### config.mk
export PLATFORM = asap7
export DESIGN_NAME = integrate_cpu
export DESIGN_NICKNAME = d
export VERILOG_FILES = /design/src/rtl/integrate_cpu.sv
export SDC_FILE = /design/constraint.sdc
export NUM_CORES = 1
export LEC_CHECK = 0
export ABC_AREA = 1
export BUFFER_PORTS_ARGS = -buffer_cell BUFx2_ASAP7_75t_R
export CAP_MARGIN = 10
export CORE_MARGIN = 1
export CORE_UTILIZATION = 52
export CORNER = BC
export CTS_CLUSTER_DIAMETER = 25
export DETAILED_ROUTE_END_ITERATION = 10
export PLACE_DENSITY_LB_ADDON = 0.05
export SYNTH_ARGS = -nofsm -noshare
export SYNTH_HDL_FRONTEND = slang
export SYNTH_SLANG_ARGS = --single-unit
### constraint.sdc
# times in ps, capacitances in fF
create_clock -name clock -period 160 [get_ports clock]
set_input_delay 16 -clock clock [delete_from_list [all_inputs] [get_ports clock]]
set_output_delay 16 -clock clock [all_outputs]
set_load 0.5 [all_outputs]
### src/rtl/integrate_cpu.sv
// rtl/integrate_cpu.sv - 8-bit accumulator CPU with built-in countdown program ROM
//
// Purpose: controller FSM plus datapath (A, PC, IR, Nout) running a fixed
// 16-word ROM program that reads N on enter, outputs N down to 0, then halts.
//
// Ports:
//   clock       in   rising-edge system clock
//   reset       in   asynchronous active-high reset, clears all state
//   enter       in   input-ready strobe for IN, level-sampled on clock edges
//   Nin         in   [DW-1:0] data loaded into A by IN
//   halt        out  high while the FSM is in HALT
//   Nout        out  [DW-1:0] output register, loaded from A by OUT
//   IR75out     out  [2:0] current opcode IR[7:5]
//   StateNoout  out  [3:0] current FSM state encoding

module integrate_cpu #(
  parameter int DW = 8,
  parameter int AW = 4
) (
  input  logic          clock,
  input  logic          reset,
  input  logic          enter,
  input  logic [DW-1:0] Nin,
  output logic          halt,
  output logic [DW-1:0] Nout,
  output logic [2:0]    IR75out,
  output logic [3:0]    StateNoout
);

  typedef enum logic [3:0] {
    S_START  = 4'd0,
    S_FETCH  = 4'd1,
    S_DECODE = 4'd2,
    S_IN     = 4'd8,
    S_OUT    = 4'd9,
    S_DEC    = 4'd10,
    S_JNZ    = 4'd11,
    S_HALT   = 4'd12
  } state_t;

  state_t        state, state_next;
  logic [DW-1:0] a;
  logic [AW-1:0] pc;
  logic [DW-1:0] ir;
  logic [DW-1:0] rom_data;

  logic load_ir;
  logic load_a_in;
  logic dec_a;
  logic load_out;
  logic jump;

  // Program ROM: IN, OUT, DEC, JNZ 1, OUT, then HALT everywhere else.
  always_comb begin
    rom_data = 8'h80;
    case (pc)
      4'd0:    rom_data = 8'h00;
      4'd1:    rom_data = 8'h20;
      4'd2:    rom_data = 8'h40;
      4'd3:    rom_data = 8'h61;
      4'd4:    rom_data = 8'h20;
      default: rom_data = 8'h80;
    endcase
  end

  always_ff @(posedge clock or posedge reset) begin
    if (reset) begin
      state <= S_START;
    end else begin
      state <= state_next;
    end
  end

  always_comb begin
    state_next = S_START;
    load_ir    = 1'b0;
    load_a_in  = 1'b0;
    dec_a      = 1'b0;
    load_out   = 1'b0;
    jump       = 1'b0;
    case (state)
      S_START:  state_next = S_FETCH;
      S_FETCH: begin
        load_ir    = 1'b1;
        state_next = S_DECODE;
      end
      S_DECODE: begin
        case (ir[7:5])
          3'b000:  state_next = S_IN;
          3'b001:  state_next = S_OUT;
          3'b010:  state_next = S_DEC;
          3'b011:  state_next = S_JNZ;
          3'b100:  state_next = S_HALT;
          default: state_next = S_FETCH;
        endcase
      end
      S_IN: begin
        if (enter) begin
          load_a_in  = 1'b1;
          state_next = S_FETCH;
        end else begin
          state_next = S_IN;
        end
      end
      S_OUT: begin
        load_out   = 1'b1;
        state_next = S_FETCH;
      end
      S_DEC: begin
        dec_a      = 1'b1;
        state_next = S_FETCH;
      end
      S_JNZ: begin
        jump       = (a != '0);
        state_next = S_FETCH;
      end
      S_HALT:   state_next = S_HALT;
      default:  state_next = S_START;
    endcase
  end

  always_ff @(posedge clock or posedge reset) begin
    if (reset) begin
      a    <= '0;
      pc   <= '0;
      ir   <= '0;
      Nout <= '0;
    end else begin
      if (load_ir) begin
        ir <= rom_data;
        pc <= pc + 1'b1;
      end else if (jump) begin
        pc <= ir[AW-1:0];
      end
      if (load_a_in) begin
        a <= Nin;
      end else if (dec_a) begin
        a <= a - 1'b1;
      end
      if (load_out) begin
        Nout <= a;
      end
    end
  end

  assign halt       = (state == S_HALT);
  assign IR75out    = ir[7:5];
  assign StateNoout = state;

endmodule

Word-level counts from Yosys, hierarchy flattened
Index checks and enable logic that the tools add are counted.
{"block": "classes", "addsub": 2, "n_eq_ne": 15, "reduce_logical": 8, "mux": 14}
{"operator": "$pmux 4 s5", "n": 2}
{"operator": "$pmux 8 s4", "n": 1}
{"operator": "$eq 4x4->1 const B", "n": 5}
{"operator": "$mux 8", "n": 2}
{"operator": "$eq 4x2->1 const B", "n": 3}
{"operator": "$mux 4", "n": 3}
{"operator": "$eq 4x1->1 const B", "n": 2}
{"operator": "$logic_not 4->1", "n": 2}
{"operator": "$reduce_bool 8->1", "n": 1}
{"operator": "$sub 8x1->8 const B", "n": 1}
{"operator": "$eq 3x2->1 const B", "n": 2}
{"operator": "$mux 1", "n": 6}
{"operator": "$add 4x1->4 const B", "n": 1}
{"operator": "$eq 4x3->1 const B", "n": 1}
{"operator": "$reduce_bool 2->1", "n": 2}
{"operator": "$reduce_or 4->1", "n": 1}
{"operator": "$eq 3x1->1 const B", "n": 1}
{"operator": "$eq 3x3->1 const B", "n": 1}
{"operator": "$logic_not 3->1", "n": 1}
{"operator": "$reduce_or 2->1", "n": 1}
{"block": "totals", "output_inout_bits": 16, "regBits": 32, "in_bits": 11}

Depth between registers and ports, before layout
Gate-level depths: netlist of the first run.
{"block": "depth", "depth_word": 4, "ltp_mapped": 8, "mapped_depth_nobuf": 8}

Worst setup path after synthesis of the first run
OpenSTA, ideal clock, no wires.
{"block": "synth_path", "kind": "reg-to-reg", "start": "reg state[2], in the netlist StateNoout[2]", "end": "reg a[6]", "required_time_ps": 145.1, "stages_incl_launch_ff": 8, "slack_ps": -4.6, "arrival_ps": 149.7, "path_buffers": 0, "cell_sequence": "DFFASRHQNx1 > INVx4 > NOR2x2 > NAND2x2 > OAI21x1 > INVx2 > NAND2x1 > NAND2x2"}
{"block": "synth_via", "elab_chain_len": 3}
{"item": "from (decl)", "line_no": "41", "text": "state_t state, state_next;"}
{"item": "from (signal assigned)", "line_no": "70", "text": "state <= state_next;"}
{"item": "$eq 4x4->1", "line_no": "81", "text": "case (state)"}
{"item": "$mux 1", "line_no": "81"}
{"item": "$mux 8 or $reduce_bool 2->1 (tied branches)"}
{"item": "to (signal assigned)", "line_no": "136", "text": "a <= Nin;"}
{"item": "to (signal assigned)", "line_no": "138", "text": "a <= a - 1'b1;"}
{"item": "to (decl)", "line_no": "42", "text": "logic [DW-1:0] a;"}
Parallel ways exist; a longest one is shown, timed or not.
A chain may end at the register's enable or synchronous reset.

Worst setup path after layout of the first run
{"block": "layout_path", "start": "reg state[2], in the netlist StateNoout[2]", "end": "out halt"}
{"block": "layout_via", "elab_chain_len": 1}
{"item": "$eq 4x4->1", "line_no": "146", "text": "assign halt = (state == S_HALT);"}
{"item": "to (decl)", "line_no": "24", "text": "output logic halt,"}
Every way passes these cells.

==> results of run 1 <==
-- final cells by class --
| type | instances | area (um2) |
|---|---|---|
| multi-input cells | 126 | 13.4 |
| fillers | 259 | 12.7 |
| flip-flops and latches | 28 | 10.6 |
| repair buffers | 65 | 5.86 |
| inverters | 33 | 1.74 |
| well taps | 50 | 1.46 |
| tie cells | 28 | 1.22 |
| clock buffers | 4 | 0.394 |
-- metrics by stage --
step,setup slack [ps],std cells
finish,-6.59,334
global placement,2.28,309
global route,-10.4,334
CTS,-7.03,330
floorplan,-2.18,221
detailed placement,0.554,309
-- registers in the layout (all words and copies together) (netlist names) --
| register | count |
|---|---|
| Nout | 8 |
| a | 8 |
| StateNoout | 4 |
| ir | 4 |
| pc | 4 |
-- per-layer routing --
metal,up-vias,GRT usage [%]
M1,756,-
M2,980,15.5
M3,75,16.4
M4,17,1.76
M5,0,1.57
M6,0,0
M7,-,0
-- logic make-up (layout without fill, tap and decap cells) --
| kind of cell | after synthesis | count (layout) | synth area share, % |
|---|---|---|---|
| simple gates | 74 | 74 | 27.7 |
| compound gates | 48 | 48 | 20.1 |
| buf+inv | 39 | 102 | 8.84 |
| flops | 28 | 28 | 40.7 |
| xor+xnor | 4 | 4 | 2.46 |
| other cells | 1 | 28 | 0.168 |
-- cells in the mapped netlist, drive strengths merged --
cell	number	area, um2
OAI21	21	2.45
AND2	6	0.583
NAND2	28	2.74
AO21	15	1.33
OA21	3	0.306
BUF	6	0.583
TIEHI	1	0.0437
AND3	10	0.875
DFFASRHQN	28	10.6
AO22	1	0.131
NOR2	28	2.68
XOR2	3	0.481
OAI22	3	0.437
OR2	1	0.175
NOR3	1	0.160
AOI21	5	0.583
INV	33	1.72
XNOR2	1	0.160
-- timing repair --
action,4_1_cts,5_1_grt
gates resized for setup,7,11
hold endpoints to repair,35,0
hold buffers,8,0
pin swaps,7,10
setup endpoints to repair,11,18
setup buffers,9,4
-- critical path: stages, from the launching register on --
cell and delay, ps:
DFFASRHQNx1_ASAP7_75t_R 56, INVx4_ASAP7_75t_R 11, BUFx6f_ASAP7_75t_R 13, AND3x1_ASAP7_75t_R 19, BUFx3_ASAP7_75t_R 13
-- power breakdown --
group	internal, mW	switching, mW	leakage (nW)
sequential	0.394	0.0964	3.13
combinational	0.538	0.537	16.0
clock	0.0541	0.0792	0.283
total	0.986	0.713	19.4
-- final timing paths --
kind | slack (ps) | from | end
worst max-delay path | -7 | StateNoout[2]$_DFF_PP0_ | halt
worst min-delay path | 0.9 | Nin[3] | a[3]$_DFFE_PP0P_
worst max register to register | -5 | StateNoout[0]$_DFF_PP0_ | a[5]$_DFFE_PP0P_
worst min register to register | 45 | pc[1]$_DFFE_PP0P_ | pc[1]$_DFFE_PP0P_
max in group asynchronous | 134 | reset | a[0]$_DFFE_PP0P_
min in group asynchronous | 7 | reset | pc[0]$_DFFE_PP0P_
==> metrics.log, run 1 <==
[metrics] clock insertion delay at the later pin of the skew report: slightly below 40 ps
[metrics] number of buffers on the longest clock path: 2
[metrics] power density over the cells: 49,000 nW/um2
[metrics] ratio of final minimum period to clock period: 104%
[metrics] WP data arrival: 151 ps
[metrics] via/cell ratio: 5.47
[metrics] Die Area: 82.4 um2
[metrics] Routed WL per cell: 1.38 um
[metrics] Antenna Violating Nets Remaining: 0
[metrics] post-placement cell area: 31.7 um2
[metrics] Finished Cell Area: 34.6 um2
[metrics] top sig layer: M5
[metrics] type of the worst min-delay path: primary input to flop
[metrics] overall fraction of global-route tracks in use: ~7.3%
[metrics] highest-count cells in the layout ignoring fill and taps: 35 x BUFx2_ASAP7_75t_R, 28 x DFFASRHQNx1_ASAP7_75t_R, 28 x TIEHIx1_ASAP7_75t_R
[metrics] starting density of the core: 55.0%
[metrics] number of endpoints failing setup at the final stage: 14
[metrics] upper clock frequency limit: 6000 MHz
[metrics] path type of the worst setup path: flop to output port
[metrics] clock slew seen by the registers of the worst setup and hold paths: 35 ps
[metrics] residual overflow from global routing: 0
[metrics] final total power: 1.70 mW
[metrics] post-synthesis cell type count: 27
[metrics] vias after detailed routing: 1,828
[metrics] Routed Wire Length: 462 um
[metrics] Final Core Density: between 70% and 80%
[metrics] DRT M2 WL: approximately 160 um
[metrics] yosys warns: 1
[metrics] largest net degree at the start of global routing: 29
[metrics] mean post-synth cell area: 0.134 um2
[metrics] vertical die dimension: 9.08 um
[metrics] number of rows in the core area: 25
[metrics] Synth Register Bits: 28
[metrics] count of input and output buffers: 26
[metrics] post-synthesis instance area: 26.1 um2
[metrics] Final Wtd Congestion: around 0.52
[metrics] result of the run: finished with violations
[metrics] die width: a little over 9 um
[metrics] Clock Tree Root: BUFx2_ASAP7_75t_R
[metrics] number of standard cells after synthesis: 194
[metrics] worst-margin pin slew: just over 60 ps
[metrics] count of cells along the worst hold path: 4
[metrics] hold slack: 0.903 ps
[metrics] number of search-and-repair iterations in the first detailed-routing pass: 2
[metrics] most common cell after layout, fill and taps aside: BUFx2_ASAP7_75t_R
[metrics] M3 Wirelength: 252 um
[metrics] clock net sink count: 28
[metrics] total DRC errors in the routed layout: 0
[metrics] number of H-tree branching levels: 1
[metrics] clock tree from TritonCTS: built
[metrics] worst supply voltage drop on vdd: 9230 uV
[metrics] global-route wire length before repair: 766 um
[metrics] largest clock skew in the final design: 4.25 ps
[metrics] worst setup slack after layout: -6.59 ps
[metrics] fraction of layout cells with a size suffix above 1: 35.9%
[metrics] number of diodes: 0
[metrics] Num CTS Buffers: 3
[metrics] RSZ-0062 raised after global routing: true
[metrics] number of global-route vias before repair: 1,853
[metrics] number of slew-limit violations in the final report: 0
[metrics] final critical-path required period: roughly 170 ps
[metrics] number of primary I/O pins: 27
[metrics] number of nets in the layout: around 300
[metrics] area overhead of the layout relative to synthesis: 33.0%
[metrics] path depth of the worst reg2reg path: 8
[metrics] Critical Path Sink Type: output port
[metrics] violated checks: setup timing
[metrics] sum of negative setup slack: -36.2 ps
[metrics] M4 Wirelength: 35 um
[metrics] leakage power figure: 19.4 nW
[metrics] HPWL after detailed placement: approximately 340 um
[metrics] sequential fraction of the synthesis area: 40.7%
[metrics] placeable core region: 47.4 um2
[metrics] max_cap viols: 0
[metrics] Hold Violations, Final: 0
[metrics] starting DRC count in detailed routing: 24
[metrics] element type at the critical path start: flop
[metrics] worst slew margin relative to its limit: 80.8%
[metrics] Crit path required time: 144 ps
[metrics] maximum fanout along the worst path: 2
Power figures use the tool's default switching activity.
==> run 2: changes to the inputs <==
- CORE_MARGIN: 1 -> 0.5
- CORE_UTILIZATION: 52 -> 55
- clock period: 160 -> 190 ps (I/O delays scaled with it)
==> run 2 against run 1 <==
Effect of this change: the flow now finishes without violations; sequential power down 11%; final area down 8.8%; global-route usage up 2.3 points; sequential cell count unchanged; critical path type unchanged; critical path depth unchanged.
==> metrics.log, run 2 (same netlist as run 1, synthesis figures left out) <==
[metrics] worst slew margin relative to its limit: 79.9% (-0.87 points)
[metrics] WP data arrival: 162 ps (+12 ps)
[metrics] largest clock skew in the final design: 3.80 ps (-0.457 ps)
[metrics] ratio of final minimum period to clock period: 95.4%
[metrics] number of search-and-repair iterations in the first detailed-routing pass: 2 (unchanged)
[metrics] sum of negative setup slack: 0 ps (+36.2 ps)
[metrics] leakage power figure: 15.7 nW (-19%)
[metrics] path type of the worst setup path: flop to output port
[metrics] total DRC errors in the routed layout: 0 (unchanged)
[metrics] number of endpoints failing setup at the final stage: 0 (-14)
[metrics] Routed WL per cell: 1.36 um (-1.8%)
[metrics] Sequential Area: 10.6 um2 (unchanged)
[metrics] clock net sink count: 28 (unchanged)
[metrics] Final Wtd Congestion: 0.506 (-2.7%)
[metrics] upper clock frequency limit: 5520 MHz
[metrics] most common cell after layout, fill and taps aside: BUFx2_ASAP7_75t_R
[metrics] number of H-tree branching levels: 1 (unchanged)
[metrics] area overhead of the layout relative to synthesis: 21.3%
[metrics] result of the run: completed
[metrics] vias after detailed routing: 1,758 (-3.8%)
[metrics] final total power: 1.28 mW (-25%)
[metrics] cells traversed along the worst timing path: BUFx3, AND2x2, AND3x1, BUFx2
[metrics] vertical die dimension: 7.88 um (-13%)
[metrics] count of filler cells inserted in the layout: 275 (+6.2%)
[metrics] overall fraction of global-route tracks in use: 9.65% (+2.3 points)
[metrics] clock insertion delay at the later pin of the skew report: 39 ps (about the same)
[metrics] Worst Path Buf+Inv: 2 (-1)
[metrics] via/cell ratio: 5.67 (+3.6%)
[metrics] Critical Path Sink Type: output port
[metrics] placeable core region: 45.9 um2 (-3.1%)
[metrics] largest net degree at the start of global routing: 29 (unchanged)
[metrics] Die Area: 62.1 um2 (-25%)
[metrics] number of global-route vias before repair: 1,638 (-12%)
[metrics] count of input and output buffers: 26 (unchanged)
[metrics] worst-margin pin slew: 64.4 ps (+2.77 ps)
[metrics] max_cap viols: 0 (unchanged)
[metrics] area used by multi-input combinational logic: 13.1 um2 (-2.0%)
[metrics] number of nets in the layout: 272 (-8.1%)
[metrics] starting DRC count in detailed routing: 14 (-42%)
[metrics] number of slew-limit violations in the final report: 0 (unchanged)
[metrics] number of primary I/O pins: 27 (unchanged)
[metrics] number of rows in the core area: 25 (unchanged)
[metrics] CP peak stage delay: 53 ps (-2 ps)
[metrics] Clock Tree Root: BUFx2_ASAP7_75t_R
[metrics] worst supply voltage drop on vdd: 7630 uV (-17%)
[metrics] residual overflow from global routing: 0 (unchanged)
[metrics] Slowest-stage cell, CP: DFFASRHQNx1_ASAP7_75t_R
[metrics] highest-count cells in the layout ignoring fill and taps: 37 x BUFx2_ASAP7_75t_R, 28 x DFFASRHQNx1_ASAP7_75t_R, 28 x TIEHIx1_ASAP7_75t_R
[metrics] type of the worst min-delay path: primary input to flop
[metrics] clock slew seen by the registers of the worst setup and hold paths: 35 ps (about the same)
[metrics] kind of cell with the highest combined delay on the critical path: flip-flops
[metrics] HPWL after detailed placement: 330 um (-3.9%)
[metrics] Routed Wire Length: 421 um (-8.9%)
[metrics] RSZ-0062 raised after global routing: false
[metrics] global-route wire length before repair: 729 um (-4.8%)
[metrics] fraction of layout cells with a size suffix above 1: 29.2% (-6.7 points)
[metrics] Antenna Violating Nets Remaining: 0 (unchanged)
[metrics] top flop regs: Nout x8, a x8
[metrics] Hold Violations, Final: 0 (unchanged)
[metrics] die width: 7.88 um (-13%)
[metrics] Final Core Density: 68.8% (-4.3 points)
[metrics] Num CTS Buffers: 3 (unchanged)
[metrics] final critical-path required period: 181 ps
[metrics] clock tree from TritonCTS: built
[metrics] Crit path required time: 171 ps (+27 ps)
[metrics] number of buffers on the longest clock path: 2 (unchanged)
[metrics] starting density of the core: 56.7% (+1.7 points)
[metrics] element type at the critical path start: flop
[metrics] power density over the cells: 40,400 nW/um2 (-18%)
[metrics] number of diodes: 0 (unchanged)
[metrics] maximum fanout along the worst path: 4 (+2)
[run 2: final timing paths]
| path | start | end | slack, ps | cells past startpoint |
|---|---|---|---|---|
| max | StateNoout[0]$_DFF_PP0_ | halt | 9 | 4 |
| min | Nin[6] | a[6]$_DFFE_PP0P_ | 1 | 4 |
| max reg2reg | StateNoout[2]$_DFF_PP0_ | a[6]$_DFFE_PP0P_ | 14 | 7 |
| min reg2reg | ir[5]$_DFFE_PP0P_ | ir[5]$_DFFE_PP0P_ | 45 | 1 |
| max in group asynchronous | reset | Nout[6]$_DFFE_PP0P_ | 159 | 4 |
| min in group asynchronous | reset | a[2]$_DFFE_PP0P_ | 10 | 4 |
[run 2: area by class of cell]
type                       instances  area share [%]
inverter                          33            5.45
tie                               28            3.88
timing repair buffer              41            9.78
sequential                        28            33.6
clock buffer                       4            1.25
tap                               50            4.61
multi-input combinational        126            41.4
[run 2: worst register-to-register path, stage by stage, from the launching register on]
cell and delay [ps]:
DFFASRHQNx1_ASAP7_75t_R 65, INVx4_ASAP7_75t_R 15, NOR2x2_ASAP7_75t_R 15, NAND2x2_ASAP7_75t_R 24
OAI21x1_ASAP7_75t_R 18, INVx2_ASAP7_75t_R 8, NAND2x1_ASAP7_75t_R 9, NAND2x2_ASAP7_75t_R 10
[run 2: through the flow]
step / cells / instance area (um2) / setup WS [ps] / hold WS (ps)
floorplan: 221 / 27.2 / 25.4 / 21.9
global placement: 295 / 30.4 / 20.6 / 35.5
detailed placement: 295 / 30.4 / 20.1 / 35.5
CTS: 309 / 31.5 / 5.79 / 0.963
global route: 310 / 31.6 / 1.65 / 0.250
finish: 310 / 31.6 / 8.70 / 1.30
[run 2: where the power goes]
part	leakage [nW]	switching, mW	internal, mW	total, mW
sequential	3.13	0.106	0.331	0.437
clock	0.283	0.0670	0.0455	0.113
combinational	12.3	0.388	0.339	0.727
total	15.7	0.561	0.716	1.28
[run 2: what timing repair did]
| item | CTS | global route |
|---|---|---|
| gates resized for setup | 0 | 0 |
| endpoints found under the hold margin | 18 | 0 |
| endpoints found under the setup margin | 1 | 1 |
| gates cloned | 0 | 0 |
| setup buffers | 2 | 1 |
| hold buffers | 8 | 0 |
[run 2: metal layers]
layer / GRT usage, % / wire (um) / vias up
M7: 0 / 0 / -
M6: 0 / 0 / 0
M5: 2.43 / 10 / 0
M4: 1.82 / 30 / 16
M3: 19.0 / 206 / 77
M2: 23.9 / 174 / 957
M1: - / - / 708
==> run 3: changes to the inputs <==
- ABC_AREA: 1 -> unset
- GPL_TIMING_DRIVEN: unset -> 0
==> run 3 against run 2 <==
Effect of this change: total power is 9.1% lower; final cell count down 13%; register-to-register slack got worse by 7 ps; largest cell class is now flip-flops and latches; largest power group unchanged.
==> metrics.log, run 3 <==
[metrics] worst supply voltage drop on vdd: 6310 uV (-17%)
[metrics] type of the worst min-delay path: primary input to flop
[metrics] M3 Wirelength: 226 um (+9.7%)
[metrics] mean post-synth cell area: 0.151 um2 (+12%)
[metrics] starting DRC count in detailed routing: 16 (+2)
[metrics] number of primary I/O pins: 27 (unchanged)
[metrics] leakage power figure: 13.4 nW (-14%)
[metrics] clock tree from TritonCTS: built
[metrics] DRT M2 WL: 148 um (-15%)
[metrics] largest net degree at the start of global routing: 29 (unchanged)
[metrics] Slowest-stage cell, CP: DFFASRHQNx1_ASAP7_75t_R
[metrics] residual overflow from global routing: 0 (unchanged)
[metrics] Crit path required time: 215 ps (+44 ps)
[metrics] clock slew seen by the registers of the worst setup and hold paths: 35 ps (about the same)
[metrics] number of nets in the layout: 233 (-14%)
[metrics] worst-margin pin slew: 177 ps (+112 ps)
[metrics] number of search-and-repair iterations in the first detailed-routing pass: 4 (+2)
[metrics] number of diodes: 0 (unchanged)
[metrics] maximum fanout along the worst path: 6 (+2)
[metrics] vertical die dimension: 7.59 um (-3.7%)
[metrics] element type at the critical path start: flop
[metrics] HPWL after detailed placement: 307 um (-7.1%)
[metrics] worst slew margin relative to its limit: 44.8% (-35 points)
[metrics] vias after detailed routing: 1,631 (-7.2%)
[metrics] post-synthesis instance area: 23.9 um2 (-8.4%)
[metrics] sum of negative setup slack: 0 ps (unchanged)
[metrics] most common cell after layout, fill and taps aside: BUFx2_ASAP7_75t_R
[metrics] most common flop cell mapped by yosys: DFFASRHQNx1_ASAP7_75t_R
[metrics] path type of the worst setup path: flop to flop
[metrics] die width: 7.59 um (-3.7%)
[metrics] Final Core Density: 68.7% (-0.13 points)
[metrics] upper clock frequency limit: 5450 MHz (-1.1%)
[metrics] Hold Violations, Final: 0 (unchanged)
[metrics] net switching power of the design: 0.450 mW (-20%)
[metrics] switching share of power: 38.7% (-5.2 points)
[metrics] proportion of netlist area held by the largest area contributor: 44.5% (+3.7 points)
[metrics] Synth Register Bits: 28 (unchanged)
[metrics] cells traversed along the worst timing path: AND3x4, AND5x2, OA21x2, AO221x1
[metrics] post-synth top area cell: DFFASRHQNx1_ASAP7_75t_R
[metrics] placeable core region: 42.3 um2 (-7.8%)
[metrics] fraction of layout cells with a size suffix above 1: 35.7% (+6.5 points)
[metrics] post_cts resized: 0 (unchanged)
[metrics] final critical-path required period: 183 ps (+2.07 ps)
[metrics] starting density of the core: 56.4% (-0.36 points)
[metrics] Antenna Violating Nets Remaining: 0 (unchanged)
[metrics] largest clock skew in the final design: 4.00 ps (+0.204 ps)
[metrics] Critical Path Sink Type: flop
[metrics] Clock Tree Root: BUFx2_ASAP7_75t_R
[metrics] clock insertion delay at the later pin of the skew report: 38 ps (about the same)
[metrics] number of slew-limit violations in the final report: 0 (unchanged)
[metrics] Final Wtd Congestion: 0.511 (+1.0%)
[metrics] number of H-tree branching levels: 1 (unchanged)
[metrics] global-route wire length before repair: 699 um (-4.1%)
[metrics] number of global-route vias before repair: 1,647 (+0.55%)
[metrics] via/cell ratio: 6.06 (+6.9%)
[metrics] top post-synthesis cells by area: DFFASRHQNx1_ASAP7_75t_R 44%, AOI211x1_ASAP7_75t_R 6.6%, INVx1_ASAP7_75t_R 4.4%, AO21x1_ASAP7_75t_R 4.0%, OA21x2_ASAP7_75t_R 3.8%
[metrics] commonest cells in the synthesized netlist: 28 x DFFASRHQNx1_ASAP7_75t_R, 24 x INVx1_ASAP7_75t_R, 11 x AO21x1_ASAP7_75t_R
[metrics] M4 Wirelength: 26 um (-13%)
[metrics] ratio of final minimum period to clock period: 96.5% (+1.1 points)
[metrics] yosys warns: 1 (unchanged)
[metrics] Routed WL per cell: 1.53 um (+13%)
[metrics] top flop regs: Nout x8, a x8
[metrics] highest-count cells in the layout ignoring fill and taps: 38 x BUFx2_ASAP7_75t_R, 28 x DFFASRHQNx1_ASAP7_75t_R, 28 x TIEHIx1_ASAP7_75t_R
[metrics] WP data arrival: 209 ps (+47 ps)
[metrics] area overhead of the layout relative to synthesis: 21.8%
[metrics] result of the run: completed
[metrics] Num CTS Buffers: 3 (unchanged)
[metrics] cell internal pwr: 0.711 mW (-0.63%)
[metrics] post-synthesis cell type count: 32 (+19%)
[metrics] RSZ-0062 raised after global routing: false
[metrics] max_cap viols: 0 (unchanged)
[metrics] number of endpoints failing setup at the final stage: 0 (unchanged)
[metrics] total DRC errors in the routed layout: 0 (unchanged)
[metrics] number of buffers on the longest clock path: 2 (unchanged)
[metrics] most instantiated library cell after synthesis: DFFASRHQNx1_ASAP7_75t_R
[metrics] relative contribution of combinational cells to total power: 51.4% (-5.5 points)
[metrics] overall fraction of global-route tracks in use: 9.36% (-0.29 points)
[metrics] count of input and output buffers: 26 (unchanged)
[metrics] Die Area: 57.6 um2 (-7.3%)
[metrics] CP peak stage delay: 65 ps (+11 ps)
[metrics] share of synthesized flip-flops with an asynchronous set or reset: 100% (unchanged)
[metrics] fraction of power consumed by the clock network: 8.0% (-0.8 points)
[metrics] relative contribution of sequential cells to total power: 40.6% (+6.4 points)
[metrics] clock net sink count: 28 (unchanged)
[metrics] Routed Wire Length: 411 um (-2.4%)
[metrics] power density over the cells: 39,900 nW/um2 (-1.2%)
[metrics] number of standard cells after synthesis: 158 (-19%)
[metrics] number of rows in the core area: 24 (-4.0%)
[metrics] sequential fraction of the synthesis area: 44.5% (+3.7 points)
==> run 3: changes by cell type in the layout (fill, tap and decap cells not counted), moves of 4 or more <==
cell                  change
NAND2x2_ASAP7_75t_R       -5
AOI211x1_ASAP7_75t_R      +9
AND4x1_ASAP7_75t_R        +7
AO221x1_ASAP7_75t_R       +5
OA21x2_ASAP7_75t_R        +6
OAI21x1_ASAP7_75t_R      -21
NOR2x2_ASAP7_75t_R        -4
BUFx6f_ASAP7_75t_R        +5
NAND2x1_ASAP7_75t_R      -13
NOR2x1_ASAP7_75t_R       -22
BUFx3_ASAP7_75t_R         -4
==> run 3: kinds of logic (layout without fill, tap and decap cells) <==
logic type | after synthesis | after routing | share of synthesized area (%)
buf+inv | 39 | 75 | 11.2
compound gates | 41 | 41 | 21.1
flops | 28 | 28 | 44.5
simple gates | 46 | 46 | 21.0
xor+xnor | 3 | 3 | 2.02
other cells | 1 | 28 | 0.183
==> run 3: critical path: cells and delay by family, from the launching register on <==
kind | cells | cell delay, ps
AO/OA/AOI/OAI | 2 | 41
flip-flops | 1 | 65
AND/OR/NAND/NOR | 2 | 63
==> run 3: power by group through the flow <==
stage | clock network, mW | registers, mW | logic [mW]
after floorplan | 0 | 0.464 | 0.489
after global placement | 0 | 0.477 | 0.584
after detailed placement | 0 | 0.479 | 0.592
after CTS | 0.0953 | 0.472 | 0.597
after global routing | 0.0992 | 0.478 | 0.625
final | 0.0927 | 0.472 | 0.597
==> run 3: final timing paths <==
kind | to | cells after the start | slack [ps] | start
max | pc[2]$_DFFE_PP0P_ | 4 | 7 | a[2]$_DFFE_PP0P_
min | a[2]$_DFFE_PP0P_ | 3 | 1 | Nin[2]
max reg2reg | pc[2]$_DFFE_PP0P_ | 4 | 7 | a[2]$_DFFE_PP0P_
min reg2reg | ir[7]$_DFFE_PP0P_ | 1 | 47 | ir[7]$_DFFE_PP0P_
max in group asynchronous | pc[2]$_DFFE_PP0P_ | 2 | 139 | reset
min in group asynchronous | Nout[1]$_DFFE_PP0P_ | 2 | 17 | reset
==> run 3: area by class of cell <==
| type | instances | area (um2) |
|---|---|---|
| Buffer | 11 | 1.21 |
| Tap cell | 48 | 1.40 |
| Clock buffer | 3 | 0.219 |
| Fill cell | 214 | 13.3 |
| Clock inverter | 1 | 0.0729 |
| Multi-Input combinational cell | 90 | 10.5 |
| Timing Repair Buffer | 32 | 2.33 |
| Sequential cell | 28 | 10.6 |
| Inverter | 28 | 1.46 |
| Tie cell | 28 | 1.22 |
==> run 3: what timing repair did <==
item                                   4_1_cts  5_1_grt
setup buffers                                0        0
endpoints found under the hold margin        5        1
hold buffers                                 5        1
==> run 3: metrics by stage <==
step / hold WS, ps / cell area (um2) / total power, mW / setup slack [ps] / cells
final: 1.23 / 29.1 / 1.16 / 6.63 / 269
after global placement: 36.8 / 28.3 / 1.06 / 15.2 / 259
after floorplan: 24.2 / 25.0 / 0.953 / 22.9 / 185
after detailed placement: 37.3 / 28.3 / 1.07 / 14.0 / 259
after global routing: 0.592 / 29.1 / 1.20 / 2.98 / 269
after CTS: 0.868 / 29.0 / 1.16 / 6.56 / 268
==> run 3: layer usage <==
layer | GRT usage, % | part of all wire [%] | vias up
M5 | 2.21 | 2.2 | 0
M4 | 1.82 | 6.3 | 14
M1 | - | - | 641
M7 | 0 | 0 | -
M6 | 0 | 0 | 0
M2 | 20.8 | 36 | 906
M3 | 20.5 | 55 | 70
